$ cat src/rtl/step_seq_pkg.sv
// Shared types and constants for the BPF step sequencer.
// Step indices name the phases of the default five-step instruction.
package step_seq_pkg;

   typedef enum logic {
      ST_IDLE = 1'b0,
      ST_RUN  = 1'b1
   } state_t;

   localparam int BPF_NSTEPS = 5;

   localparam int FETCH  = 0;
   localparam int DECODE = 1;
   localparam int EXEC   = 2;
   localparam int MEM    = 3;
   localparam int WB     = 4;

endpackage

$ cat src/rtl/step_seq_if.sv
// Control/status bundle between the step sequencer and the datapath control.
// No valid/ready handshake: inputs are levels sampled on every rising edge; outputs are registered levels, except oDONE, which is a one-cycle pulse.
interface step_seq_if
   import step_seq_pkg::*;
#(
   parameter int NSTEPS = BPF_NSTEPS,
   parameter int CNTW   = 32
) ();

   localparam int IDXW = $clog2(NSTEPS);

   logic              iEN;
   logic              iSTALL;
   logic              iLAST;
   logic              iFLUSH;
   logic [NSTEPS-1:0] oSTEP;
   logic [IDXW-1:0]   oIDX;
   logic              oBUSY;
   logic              oDONE;
   logic [CNTW-1:0]   oICNT;
   state_t            oSTATE;

   modport master (
      output iEN, iSTALL, iLAST, iFLUSH,
      input  oSTEP, oIDX, oBUSY, oDONE, oICNT, oSTATE
   );

   modport slave (
      input  iEN, iSTALL, iLAST, iFLUSH,
      output oSTEP, oIDX, oBUSY, oDONE, oICNT, oSTATE
   );

endinterface

$ cat src/rtl/step_seq.sv
// Multi-cycle one-hot step sequencer gating the BPF core phases.
// IDLE/RUN FSM with stall, early end, flush, retire pulse and retired count.
module step_seq
   import step_seq_pkg::*;
#(
   parameter int NSTEPS = BPF_NSTEPS,
   parameter int IDXW   = $clog2(NSTEPS),
   parameter int CNTW   = 32
) (
   input logic       iCLK,
   input logic       iRST,
   step_seq_if.slave bus
);

   localparam logic [IDXW-1:0]   LAST_IDX = IDXW'(NSTEPS - 1);
   localparam logic [NSTEPS-1:0] STEP0    = NSTEPS'(1);

   state_t            state_q, state_d;
   logic [IDXW-1:0]   idx_q, idx_d;
   logic [NSTEPS-1:0] step_q, step_d;
   logic              done_q, done_d;
   logic [CNTW-1:0]   icnt_q, icnt_d;
   logic              instr_end;

   always_ff @(posedge iCLK or posedge iRST) begin
      if (iRST) begin
         state_q <= ST_IDLE;
         idx_q   <= '0;
         step_q  <= '0;
         done_q  <= 1'b0;
         icnt_q  <= '0;
      end else begin
         state_q <= state_d;
         idx_q   <= idx_d;
         step_q  <= step_d;
         done_q  <= done_d;
         icnt_q  <= icnt_d;
      end
   end

   // Flush beats stall beats instruction end; iEN only matters at a boundary.
   always_comb begin
      state_d   = state_q;
      idx_d     = idx_q;
      done_d    = 1'b0;
      icnt_d    = icnt_q;
      instr_end = bus.iLAST || (idx_q == LAST_IDX);
      if (state_q == ST_IDLE) begin
         if (bus.iEN) begin
            state_d = ST_RUN;
            idx_d   = '0;
         end
      end else if (bus.iFLUSH) begin
         idx_d   = '0;
         state_d = bus.iEN ? ST_RUN : ST_IDLE;
      end else if (bus.iSTALL) begin
         idx_d = idx_q;
      end else if (instr_end) begin
         done_d  = 1'b1;
         icnt_d  = icnt_q + 1'b1;
         idx_d   = '0;
         state_d = bus.iEN ? ST_RUN : ST_IDLE;
      end else begin
         idx_d = idx_q + 1'b1;
      end
      // One-hot is registered alongside the index so the strobes are glitch-free.
      step_d = (state_d == ST_RUN) ? (STEP0 << idx_d) : '0;
   end

   always_comb begin
      bus.oSTEP  = step_q;
      bus.oIDX   = idx_q;
      bus.oBUSY  = (state_q == ST_RUN);
      bus.oDONE  = done_q;
      bus.oICNT  = icnt_q;
      bus.oSTATE = state_q;
   end

endmodule

$ cat src/flat_wrapper.sv
// flat-port wrapper written by rule: the top's interface ports become plain ports
module step_seq_flat import step_seq_pkg::*;
#(
   parameter int NSTEPS = BPF_NSTEPS,
   parameter int IDXW   = $clog2(NSTEPS),
   parameter int CNTW   = 32
)
  (iCLK, iRST, bus_iEN, bus_iSTALL, bus_iLAST, bus_iFLUSH, bus_oSTEP, bus_oIDX, bus_oBUSY, bus_oDONE, bus_oICNT, bus_oSTATE);
  step_seq_if #(.NSTEPS(NSTEPS), .CNTW(CNTW)) bus_i ();
  input logic iCLK;
  input logic iRST;
  input wire logic [$bits(bus_i.iEN)-1:0] bus_iEN;
  input wire logic [$bits(bus_i.iSTALL)-1:0] bus_iSTALL;
  input wire logic [$bits(bus_i.iLAST)-1:0] bus_iLAST;
  input wire logic [$bits(bus_i.iFLUSH)-1:0] bus_iFLUSH;
  output wire logic [$bits(bus_i.oSTEP)-1:0] bus_oSTEP;
  output wire logic [$bits(bus_i.oIDX)-1:0] bus_oIDX;
  output wire logic [$bits(bus_i.oBUSY)-1:0] bus_oBUSY;
  output wire logic [$bits(bus_i.oDONE)-1:0] bus_oDONE;
  output wire logic [$bits(bus_i.oICNT)-1:0] bus_oICNT;
  output wire logic [$bits(bus_i.oSTATE)-1:0] bus_oSTATE;
  assign bus_i.iEN = bus_iEN;
  assign bus_i.iSTALL = bus_iSTALL;
  assign bus_i.iLAST = bus_iLAST;
  assign bus_i.iFLUSH = bus_iFLUSH;
  assign bus_oSTEP = bus_i.oSTEP;
  assign bus_oIDX = bus_i.oIDX;
  assign bus_oBUSY = bus_i.oBUSY;
  assign bus_oDONE = bus_i.oDONE;
  assign bus_oICNT = bus_i.oICNT;
  assign bus_oSTATE = bus_i.oSTATE;
  step_seq #(.NSTEPS(NSTEPS), .IDXW(IDXW), .CNTW(CNTW)) u_core (.iCLK(iCLK), .iRST(iRST), .bus(bus_i));
endmodule
$ cat config.mk
export PLATFORM = ihp-sg13g2
export DESIGN_NAME = step_seq_flat
export DESIGN_NICKNAME = d
export VERILOG_FILES = /design/src/rtl/step_seq_pkg.sv /design/src/rtl/step_seq_if.sv /design/src/rtl/step_seq.sv /design/src/flat_wrapper.sv
export SDC_FILE = /design/constraint.sdc
export NUM_CORES = 1
export LEC_CHECK = 0
export BUFFER_PORTS_ARGS = -buffer_cell sg13g2_buf_2
export CELL_PAD_IN_SITES_DETAIL_PLACEMENT = 0
export CELL_PAD_IN_SITES_GLOBAL_PLACEMENT = 1
export CORE_MARGIN = 20
export CORE_UTILIZATION = 39
export CTS_CLUSTER_SIZE = 6
export DETAILED_ROUTE_END_ITERATION = 8
export PLACE_DENSITY = 0.84
export SLEW_MARGIN = 25
export SYNTH_ARGS = -nofsm -noshare
export SYNTH_HDL_FRONTEND = slang
export SYNTH_SLANG_ARGS = --single-unit
$ cat constraint.sdc
create_clock -name iCLK -period 1.28 [get_ports iCLK]
set_input_delay 0.128 -clock iCLK [delete_from_list [all_inputs] [get_ports iCLK]]
set_output_delay 0.128 -clock iCLK [all_outputs]
set_load 0.02 [all_outputs]
# Yosys cells after proc, flatten, opt, wreduce, memory -nomap -nowiden
# Index checks and enable logic that the tools add are counted.
# Widths: inputs -> output; s select.
[word_totals] ff_bits=42 latchBits=0 ram_bits=0 mem_bits_ro=0 input_bits=6 mem_count=0
[classes] add_sub_neg=2 mul=0 n_div=0 order_cmp=0 n_eq_ne=1 shifts=1 mux=15 bitwise_logic=2 reduce_logical=2
[op_table] operator="$add 32x1->32 const B" count=1
[op_table] operator="$mux 3" count=5
[op_table] operator="$mux 1" count=9
[op_table] operator="$mux 5" count=1
[op_table] operator="$shl 1x3->5 const A" count=1
[op_table] operator="$reduce_and 4->1" count=1
[op_table] operator="$add 3x1->3 const B" count=1
[op_table] operator="$eq 3x3->1 const B" count=1
[op_table] operator="$not 1->1" count=2
[op_table] operator="$logic_or 1x1->1" count=1

# Longest topological paths before layout
# Gate-level depths: netlist of the first run.
[depth] ltp_word=8 ltp_mapped=7 mapped_depth_nobuf=5

# Worst setup path after synthesis of the first run
# No wires, ideal clock.
[synth_timing] path_type="reg-to-reg" startpoint="register u_core.idx_q[2], in the netlist u_core.bus.oIDX[2]" endpoint="register u_core.icnt_q[19], in the netlist u_core.bus.oICNT[19]" setup_time_ns=0.125 arrival_ns=1.159 required_time_ns=1.155 slack_ns=-0.004 stages_incl_launch_ff=8 n_path_buf=2 synth_period_minus_slack_ns=1.284 cell_sequence="dfrbpq_1 -> nor2b_2 -> a22oi_1 -> buf_4 -> or4_2 -> buf_4 -> nor3_1 -> xor2_1"
[synth_via] elab_chain_len=3
[synth_rtl] element="start: declaration" line_no="step_seq.sv:19" text="logic [IDXW-1:0] idx_q, idx_d;"
[synth_rtl] element="start signal: assignment" line_no="step_seq.sv:34" text="idx_q <= idx_d;"
[synth_rtl] element="$eq 3x3->1" line_no="step_seq.sv:47" text="instr_end = bus.iLAST || (idx_q == LAST_IDX);"
[synth_rtl] element="$logic_or 1x1->1" line_no="step_seq.sv:47"
[synth_rtl] element="$reduce_and 4->1 (no line)"
[synth_rtl] element="end signal: assignment" line_no="step_seq.sv:37" text="icnt_q <= icnt_d;"
[synth_rtl] element="end: declaration" line_no="step_seq.sv:22" text="logic [CNTW-1:0] icnt_q, icnt_d;"
# Every way passes these cells.
# A chain may end at the register's enable or synchronous reset.

# Final worst setup path of the first run
[layout_timing] startpoint="register u_core.icnt_q[2], in the netlist u_core.bus.oICNT[2]" endpoint="register u_core.icnt_q[24], in the netlist u_core.bus.oICNT[24]"
[layout_via] elab_chain_len=1
[layout_rtl] element="$add 32x1->32" line_no="step_seq.sv:60" text="icnt_d = icnt_q + 1'b1;"
# Every way passes these cells.

==> results.tsv, run 1 <==
stage	metric	value	unit
layout	Final Util	0.504	
routing	Total Wirelength	6520	µm
sta	Relative slew margins	0.884	
critical_path	Worst path max stage delay	280	ps
global_route	GR Overflow Total	0	
pwr	Pint	2.23	mW
sta	Final Setup Violations	0	
critical_path	Worst path slowest cell	or4_2	
global_route	first-pass GRT wire length	10100	µm
critical_path	worst-path fanout max	5	
logic_synthesis	Cell Area, Synth	3490	µm²
sta	max-fanout violation count	0	
floorplan	die height	135	µm
pwr	Clock power frac	0.215	
clock_network	CTS tree	built	
routing	DRC	0	
critical_path	Worst EP required	1390	ps
sta	Worst Skew	3.92	ps
sta	f_max	0.809	GHz
floorplan	initial core utilization	0.409	
logic_synthesis	Seq/Total Area, Yosys	0.590	
status	outcome	complete, no violations	
sta	Final Cycle Share	0.965	
critical_path	signal arrival time at the worst endpoint	1340	ps
worst_hold_path	Hold Crit Class	input pin to flip-flop	
floorplan	Row Count	24	
layout	final layout net count	266	
critical_path	crit-path cells	nand3_1, or2_2, or4_2, nor4_1, xor2_1	
logic_synthesis	top cell type by total area after synthesis	dfrbpq_1	
floorplan	Die Wd	135	µm
routing	DR vias/cell	5.46	
critical_path	sum of buffers and inverters on the critical path	0	
sta	Final min period	1240	ps
critical_path	Crit Path Category	flip-flop to flip-flop	
logic_synthesis	syn avg cell area	19.9	µm²
pwr	logic gate share of total power	0.094	
logic_synthesis	Synth top area share	0.590	
routing	Initial DRC Count	69	
global_route	vias in the first global route	1564	
pwr	Pwr Total	2.70	mW
global_route	initial antenna violation count	0	
global_route	GRT Total Usage	0.0516	
clock_network	CTS root buffer	buf_4	
pwr	worst ir drop on vdd	9.80	mV
floorplan	tapcell count	0	
pwr	P_leak	284	nW
layout	commonest cells after routing, fill and taps aside	53 x buf_2, 40 x dfrbpq_1, 25 x buf_1, 19 x xnor2_1, 17 x nand2_1	
placed_design	Port Buffers	48	
pwr	PD cells	628	nW/µm²
routing	Final ANT Viol Nets	0	
floorplan	core area	8530	µm²
layout	fraction of layout cells with a size suffix above 1	0.298	
pwr	sequential share of power	0.691	
sta	Max Transition Viols Final	0	
critical_path	CP endpoint kind	flip-flop	
logic_synthesis	synth unique cells	28	
floorplan	I/O Pins	49	
clock_network	CTS sink cnt	42	
logic_synthesis	Synth Warn #	1	
placed_design	Placed Cells	247	
critical_path	delay-heaviest family, CP	simple AND/OR/NAND/NOR gates	
clock_network	Worst-path clk slew	40	ps
logic_synthesis	syn nets	181	
sta	worst slew pin tran	291	ps
routing	vias	1447	
logic_synthesis	flops & latches, synth	42	
clock_network	H-Tree Depth	3	
job	count of max-cap constraint violations	0	
critical_path	startpoint types	flip-flop	
placed_design	Final Wtd Congestion	0.535	
layout	area grow syn2layout	23.3	%
routing	per-cell routed wire length	24.6	µm
sta	Hold Vio Cnt, Final	0	
layout	commonest non-fill, non-tap cell in the layout	buf_2	
layout	ANT cells	0	
layout	final cell count without fillers	265	
sta	unrepaired setup endpoints after global routing	yes	
pwr	sw frac	0.175	
floorplan	Die Area	18100	µm²
routing	DR pass1 iterations	4	
placed_design	Final HPWL DP	5130	µm
clock_network	Clock Latency Late Sink	230	ps
clock_network	cts bufs inserted	9	
clock_network	clock buffer depth	2	
pwr	switching power	0.472	mW
global_route	pin count of the biggest net entering global routing	9	
logic_synthesis	Mapped Cells	175	
logic_synthesis	leading post-synthesis cells by cell area	dfrbpq_1 59%, xnor2_1 7.9%, xor2_1 5.8%	
layout	Fill cells	495	
==> layer usage <==
metal   routed length [µm]  global-route usage  share of wire  up-vias
Metal3                3040              0.0827           0.47       13
Metal2                3420               0.129           0.52      637
Metal1                   -                   -              -      797
Metal5                   0                   0              0        -
Metal4                  64                   0         0.0098        0
==> cells by family after synthesis <==
| kind of cell | Yosys count | synth area share |
|---|---|---|
| buffers and inverters | 13 | 0.0286 |
| XOR/XNOR | 33 | 0.137 |
| AO/OA/AOI/OAI | 8 | 0.0260 |
| flip-flops | 42 | 0.590 |
| AND/OR/NAND/NOR | 79 | 0.218 |
==> power by group through the flow <==
stage	registers [mW]	logic, mW	clock network (mW)
6_report	1.87	0.254	0.580
5_1_grt	1.87	0.281	0.650
4_1_cts	1.87	0.259	0.598
3_5_place_dp	1.89	0.259	0
3_3_place_gp	1.89	0.255	0
2_1_floorplan	1.95	0.0671	0
==> worst reg2reg max path: stages (launching register included) <==
cell      delay, ps
dfrbpq_1        190
nand3_1         120
or2_2           180
or4_2           280
nor4_1          200
xor2_1          140
==> final cells by class <==
class | instances | area, µm² | area share
sequential | 42 | 2060 | 0.479
multi-input combinational | 120 | 1350 | 0.315
timing repair buffer | 78 | 670 | 0.156
clock buffer | 10 | 138 | 0.0320
inverter | 9 | 49.0 | 0.0114
clock inverter | 6 | 32.7 | 0.00759
==> final timing paths <==
path	to	slack, ps	depth (start not counted)	startpoint
hold / removal	u_core.bus.oBUSY	90	2	bus_iEN
max in group asynchronous	u_core.bus.oIDX[1]	720	4	iRST
setup reg to reg	u_core.bus.oICNT[24]	40	5	u_core.bus.oICNT[2]
min in group asynchronous	u_core.bus.oICNT[4]	210	2	iRST
setup / recovery	u_core.bus.oICNT[24]	40	5	u_core.bus.oICNT[2]
hold reg to reg	u_core.bus.oICNT[31]	290	1	u_core.bus.oICNT[31]
==> stage by stage <==
step                setup slack (ps)  area, µm²  setup TNS (ps)  hold WS, ps
global placement                70.1       4090               0          269
finish                          44.5       4300               0         91.2
global route                   -26.4       4300            -113         69.7
detailed placement              32.2       4090               0          278
CTS                             14.9       4260               0         80.5
floorplan                       28.8       3490               0          249
==> flip-flops by register name (all words and copies together) (netlist names) <==
register	flops
u_core.bus.oBUSY	1
u_core.bus.oIDX	3
u_core.bus.oSTEP	5
u_core.bus.oDONE	1
u_core.bus.oICNT	32
==> timing repair <==
action | in CTS | in global routing
hold buffers | 0 | 0
setup endpoints to repair | 0 | 19
setup buffers | 0 | 2
gates resized for setup | 0 | 10
==> synth_stat cells <==
master	number
a21o_1	2
a21oi_1	2
a221oi_1	1
a22oi_1	3
and2_1	2
and3_1	4
and4_1	2
buf_1	1
buf_4	3
dfrbpq_1	42
inv_1	9
nand2_1	17
nand2b_1	1
nand3_1	11
nand3b_1	1
nand4_1	5
nor2_1	12
nor2_2	1
nor2b_1	5
nor2b_2	1
nor3_1	6
nor3_2	4
nor4_1	3
nor4_2	1
or2_1	2
or4_2	1
xnor2_1	19
xor2_1	14
Power figures use the tool's default switching activity.
==> run 2, diff against run 1 <==
RECOVER_POWER = 100   (was unset)
==> results.tsv, run 2 (synthesized netlist as in run 1, its figures left out) <==
stage	metric	value	unit	change
status	outcome	complete, no violations		
global_route	initial antenna violation count	0		unchanged
sta	Final Cycle Share	0.965		about the same
placed_design	Final Wtd Congestion	0.535		unchanged
routing	vias	1467		+1.4%
global_route	GR Overflow Total	0		unchanged
layout	commonest cells after routing, fill and taps aside	69 x buf_1, 40 x dfrbpq_1, 19 x xnor2_1, 17 x nand2_1, 15 x inv_1		
layout	commonest non-fill, non-tap cell in the layout	buf_1		
critical_path	total stage count of the critical path	6		+1
sta	Final Setup Violations	0		unchanged
sta	Hold Vio Cnt, Final	0		unchanged
critical_path	startpoint types	flip-flop		
job	count of max-cap constraint violations	0		unchanged
routing	per-cell routed wire length	24.5	µm	-0.44%
floorplan	initial core utilization	0.409		unchanged
critical_path	sum of buffers and inverters on the critical path	1		+1
pwr	P_leak	282	nW	-0.50%
layout	Largest register FFs	32		unchanged
critical_path	Worst EP required	1390	ps	about the same
layout	area of the multi-input gates	1350	µm²	unchanged
clock_network	cts bufs inserted	9		unchanged
routing	DR vias/cell	5.54		+1.4%
clock_network	CTS tree	built		
placed_design	dpl ws	32.2	ps	unchanged
critical_path	Crit Path Category	flip-flop to flip-flop		
layout	final layout net count	266		unchanged
routing	Final ANT Viol Nets	0		unchanged
floorplan	Die Wd	135	µm	unchanged
layout	fraction of layout cells with a size suffix above 1	0.132		-0.166
critical_path	worst-path fanout max	5		unchanged
clock_network	CTS root buffer	buf_4		
critical_path	RR Endpoint	u_core.bus.oICNT[27]		
floorplan	Row Count	24		unchanged
floorplan	die height	135	µm	unchanged
worst_hold_path	Hold Path Sink	u_core.bus.oBUSY		
layout	area grow syn2layout	20.9	%	
floorplan	I/O Pins	49		unchanged
placed_design	Port Buffers	48		unchanged
routing	DR pass1 iterations	4		unchanged
layout	ANT cells	0		unchanged
placed_design	placed cell area	4090	µm²	unchanged
sta	unrepaired setup endpoints after global routing	yes		
sta	Max Transition Viols Final	0		unchanged
critical_path	Worst path max stage delay	280	ps	about the same
routing	Initial DRC Count	62		-10%
critical_path	crit-path cells	nand3_1, or2_2, or4_2, buf_2, nor3_2, xor2_1		
critical_path	R2R cell count	6		+1
global_route	vias in the first global route	1564		unchanged
sta	Worst Skew	3.05	ps	-0.869 ps
clock_network	Worst-path clk slew	40	ps	about the same
clock_network	Clock Latency Late Sink	230	ps	about the same
layout	register area	2060	µm²	unchanged
floorplan	Die Area	18100	µm²	unchanged
worst_hold_path	Hold Crit Class	input pin to flip-flop		
worst_hold_path	hold depth	2		unchanged
layout	Final Util	0.494		-0.00999
layout	Fill cells	524		+5.9%
global_route	pin count of the biggest net entering global routing	9		unchanged
floorplan	tapcell count	0		unchanged
critical_path	Reg2Reg Setup Slack	50	ps	about the same
layout	final cell count without fillers	265		unchanged
pwr	worst ir drop on vdd	6.40	mV	-35%
placed_design	Final HPWL DP	5130	µm	unchanged
clock_network	H-Tree Depth	3		unchanged
sta	max-fanout violation count	0		unchanged
worst_hold_path	min-delay src	bus_iEN		
routing	Total Wirelength	6490	µm	-0.44%
critical_path	CP endpoint kind	flip-flop		
clock_network	clock buffer depth	2		unchanged
sta	worst slew pin tran	295	ps	+3.90 ps
clock_network	CTS sink cnt	42		unchanged
placed_design	Placed Cells	247		unchanged
critical_path	worst r2r src	u_core.bus.oICNT[2]		
global_route	GRT Total Usage	0.0516		unchanged
critical_path	signal arrival time at the worst endpoint	1340	ps	about the same
critical_path	delay-heaviest family, CP	simple AND/OR/NAND/NOR gates		
sta	Final min period	1230	ps	-0.658 ps
sta	f_max	0.810	GHz	about the same
sta	Relative slew margins	0.882		-0.00156
global_route	first-pass GRT wire length	10100	µm	unchanged
critical_path	Worst path slowest cell	or4_2		
floorplan	core area	8530	µm²	unchanged
routing	DRC	0		unchanged
layout	fin area	4220	µm²	-2.0%
sta	worst setup margin	45.2	ps	+0.658 ps
pwr	PD cells	635	nW/µm²	+1.2%
## run 2: changes by cell type in the layout (fill, tap and decap cells not counted)
cell and delta:
buf_4 -1, buf_2 -43, buf_1 +44
## run 2: worst max-delay path by stage
stage | from | to
finish | u_core.bus.oICNT[2] | u_core.bus.oICNT[27]
global route | u_core.bus.oICNT[2] | u_core.bus.oICNT[27]
CTS | u_core.bus.oICNT[15] | u_core.bus.oICNT[27]
detailed placement | u_core.bus.oICNT[15] | u_core.bus.oICNT[27]
global placement | u_core.bus.oICNT[15] | u_core.bus.oICNT[22]
floorplan | u_core.bus.oICNT[0] | u_core.bus.oICNT[19]
## run 2: stage by stage
step | setup TNS, ps | power [mW] | hold WS (ps)
final | 0 | 2.68 | 95.3
after global routing | -113 | 2.78 | 69.7
after floorplan | 0 | 2.02 | 249
after global placement | 0 | 2.14 | 269
after detailed placement | 0 | 2.15 | 278
after CTS | 0 | 2.72 | 80.5
## run 2: final cells by class
cell class	instances	share of cell area
Sequential cell	42	0.489
Multi-Input combinational cell	120	0.321
Timing Repair Buffer	78	0.138
Clock buffer	10	0.0327
Inverter	9	0.0116
Clock inverter	6	0.00774
## run 2: worst register-to-register path, delay by kind of cell (launching register included)
kind	cells	stage delay [ps]
AND/OR/NAND/NOR	4	690
XOR/XNOR	1	110
buffers and inverters	1	120
flip-flops	1	190
## run 2: layer usage
layer	vias up	global-route usage	wire (µm)
Metal5	-	0	0
Metal4	0	0	120
Metal2	644	0.129	3360
Metal3	26	0.0827	3010
Metal1	797	-	-
## run 2: timing repair
item	4_1_cts	5_1_grt
hold buffers	0	0
setup buffers	0	2
resized for setup	0	10
endpoints found under the setup margin	0	19
## run 2: power breakdown
| part | switching (mW) | internal (mW) | total (mW) |
|---|---|---|---|
| Combinational | 0.151 | 0.0850 | 0.236 |
| Clock | 0.295 | 0.281 | 0.576 |
| Sequential | 0.0199 | 1.85 | 1.87 |
==> run 3, diff against run 2 <==
CORE_ASPECT_RATIO = 2   (was unset)
GPL_TIMING_DRIVEN = 0   (was unset)
==> results.tsv, run 3 (synthesized netlist as in run 1, its figures left out) <==
stage	metric	value	unit	change
critical_path	crit-path cells	nor2b_2, a22oi_1, buf_4, or4_2, buf_8, buf_2, nor3_2, xor2_1		
pwr	worst ir drop on vdd	12.1	mV	+89%
job	count of max-cap constraint violations	0		unchanged
floorplan	initial core utilization	0.407		-0.00190
layout	area grow syn2layout	24.2	%	
routing	Metal3 wire length	2510	µm	-17%
layout	fin area	4330	µm²	+2.7%
sta	Post-Route Setup TNS	0	ps	unchanged
critical_path	Worst path slowest cell	or4_2		
placed_design	Port Buffers	48		unchanged
layout	Fill cells	530		+1.1%
global_route	initial antenna violation count	0		unchanged
floorplan	Die Wd	107	µm	-21%
layout	fraction of layout cells with a size suffix above 1	0.195		+0.0634
critical_path	R2R cell count	8		+2
routing	DR vias/cell	5.48		-0.92%
placed_design	Final Wtd Congestion	0.526		-1.6%
critical_path	sum of buffers and inverters on the critical path	3		+2
sta	worst slew pin tran	258	ps	-37.3 ps
layout	commonest non-fill, non-tap cell in the layout	buf_1		
sta	max-fanout violation count	0		unchanged
floorplan	tapcell count	0		unchanged
layout	Final Util	0.505		+0.0110
global_route	GR Overflow Total	0		unchanged
floorplan	die height	174	µm	+29%
sta	Worst Skew	5.33	ps	+2.29 ps
critical_path	CP endpoint kind	flip-flop		
critical_path	worst-path fanout max	5		unchanged
routing	Metal4 WL	54	µm	-55%
critical_path	signal arrival time at the worst endpoint	1380	ps	+40 ps
routing	per-cell routed wire length	25.1	µm	+2.6%
routing	DR pass1 iterations	4		unchanged
layout	final layout net count	267		+0.38%
critical_path	Crit Path Category	flip-flop to flip-flop		
critical_path	delay-heaviest family, CP	simple AND/OR/NAND/NOR gates		
clock_network	H-Tree Depth	3		unchanged
sta	f_max	0.788	GHz	-2.7%
global_route	first-pass GRT wire length	10200	µm	+1.7%
floorplan	Row Count	34		+42%
routing	Initial DRC Count	64		+3.2%
pwr	P_leak	278	nW	-1.5%
routing	Total Wirelength	6690	µm	+3.0%
status	outcome	complete, no violations		
clock_network	Clock Latency Late Sink	230	ps	about the same
critical_path	Reg2Reg Setup Slack	10	ps	-30 ps
sta	unrepaired setup endpoints after global routing	yes		
sta	Final Cycle Share	0.992		+0.0270
critical_path	Worst EP required	1390	ps	about the same
clock_network	CTS sink cnt	42		unchanged
clock_network	clock buffer depth	2		unchanged
sta	Max Transition Viols Final	0		unchanged
sta	Relative slew margins	0.897		+0.0149
worst_hold_path	hold depth	2		unchanged
critical_path	startpoint types	flip-flop		
global_route	pin count of the biggest net entering global routing	9		unchanged
critical_path	Worst path max stage delay	270	ps	about the same
floorplan	core area	8570	µm²	+0.47%
global_route	GRT Total Usage	0.0533		+0.00174
clock_network	CTS root buffer	buf_4		
sta	Final min period	1270	ps	+34.6 ps
pwr	PD cells	624	nW/µm²	-1.8%
sta	Hold Vio Cnt, Final	0		unchanged
layout	ANT cells	0		unchanged
clock_network	CTS tree	built		
sta	final hold slack	98.2	ps	+2.87 ps
placed_design	placed cell area	3980	µm²	-2.6%
pwr	Pwr Total	2.70	mW	+0.91%
floorplan	Die Area	18600	µm²	+2.5%
placed_design	Final HPWL DP	5040	µm	-1.7%
clock_network	cts bufs inserted	9		unchanged
routing	DRC	0		unchanged
layout	Largest register FFs	32		unchanged
routing	Final ANT Viol Nets	0		unchanged
routing	vias	1459		-0.55%
global_route	vias in the first global route	1469		-6.1%
sta	Final Setup Violations	0		unchanged
worst_hold_path	Hold Crit Class	input pin to flip-flop		
floorplan	I/O Pins	49		unchanged
routing	Metal2 wire length	4120	µm	+23%
clock_network	Worst-path clk slew	50	ps	about the same
critical_path	total stage count of the critical path	8		+2
layout	commonest cells after routing, fill and taps aside	64 x buf_1, 29 x dfrbpq_1, 19 x xnor2_1, 17 x nand2_1, 15 x inv_1		
run 3: repair_timing:
action,in CTS,in global routing
gates resized for setup,20,4
setup endpoints to repair,18,14
pin swaps,4,8
hold buffers,0,0
setup buffers,13,6
run 3: where the power goes:
group	internal [mW]	switching, mW	total, mW
clock	0.281	0.314	0.596
combinational	0.0812	0.132	0.213
sequential	1.86	0.0344	1.89
total	2.22	0.480	2.70
run 3: final timing paths:
| kind | startpoint | endpoint |
|---|---|---|
| worst max-delay path | u_core.bus.oIDX[2] | u_core.bus.oICNT[27] |
| worst min-delay path | bus_iEN | u_core.bus.oBUSY |
| worst max register to register | u_core.bus.oIDX[2] | u_core.bus.oICNT[27] |
| worst min register to register | u_core.bus.oICNT[31] | u_core.bus.oICNT[31] |
| max in group asynchronous | iRST | u_core.bus.oSTEP[0] |
| min in group asynchronous | iRST | u_core.bus.oICNT[27] |
run 3: metrics by stage:
step                cells  worst slack [ps]
detailed placement    231              -184
finish                266              10.6
global placement      223              -142
global route          266             -53.5
floorplan             175              28.8
CTS                   260              1.71
run 3: layout make-up:
type | count | area (µm²) | area share
buffer | 4 | 59.9 | 0.0138
timing repair buffer | 75 | 624 | 0.144
clock inverter | 6 | 32.7 | 0.00754
multi-input combinational | 120 | 1350 | 0.311
inverter | 9 | 49.0 | 0.0113
sequential | 42 | 2080 | 0.480
clock buffer | 10 | 138 | 0.0318
run 3: layer usage:
layer	global-route usage	part of all wire	vias to the layer above
Metal2	0.149	0.62	644
Metal5	0	0	-
Metal3	0.0715	0.38	14
Metal1	-	-	801
Metal4	0	0.0081	0
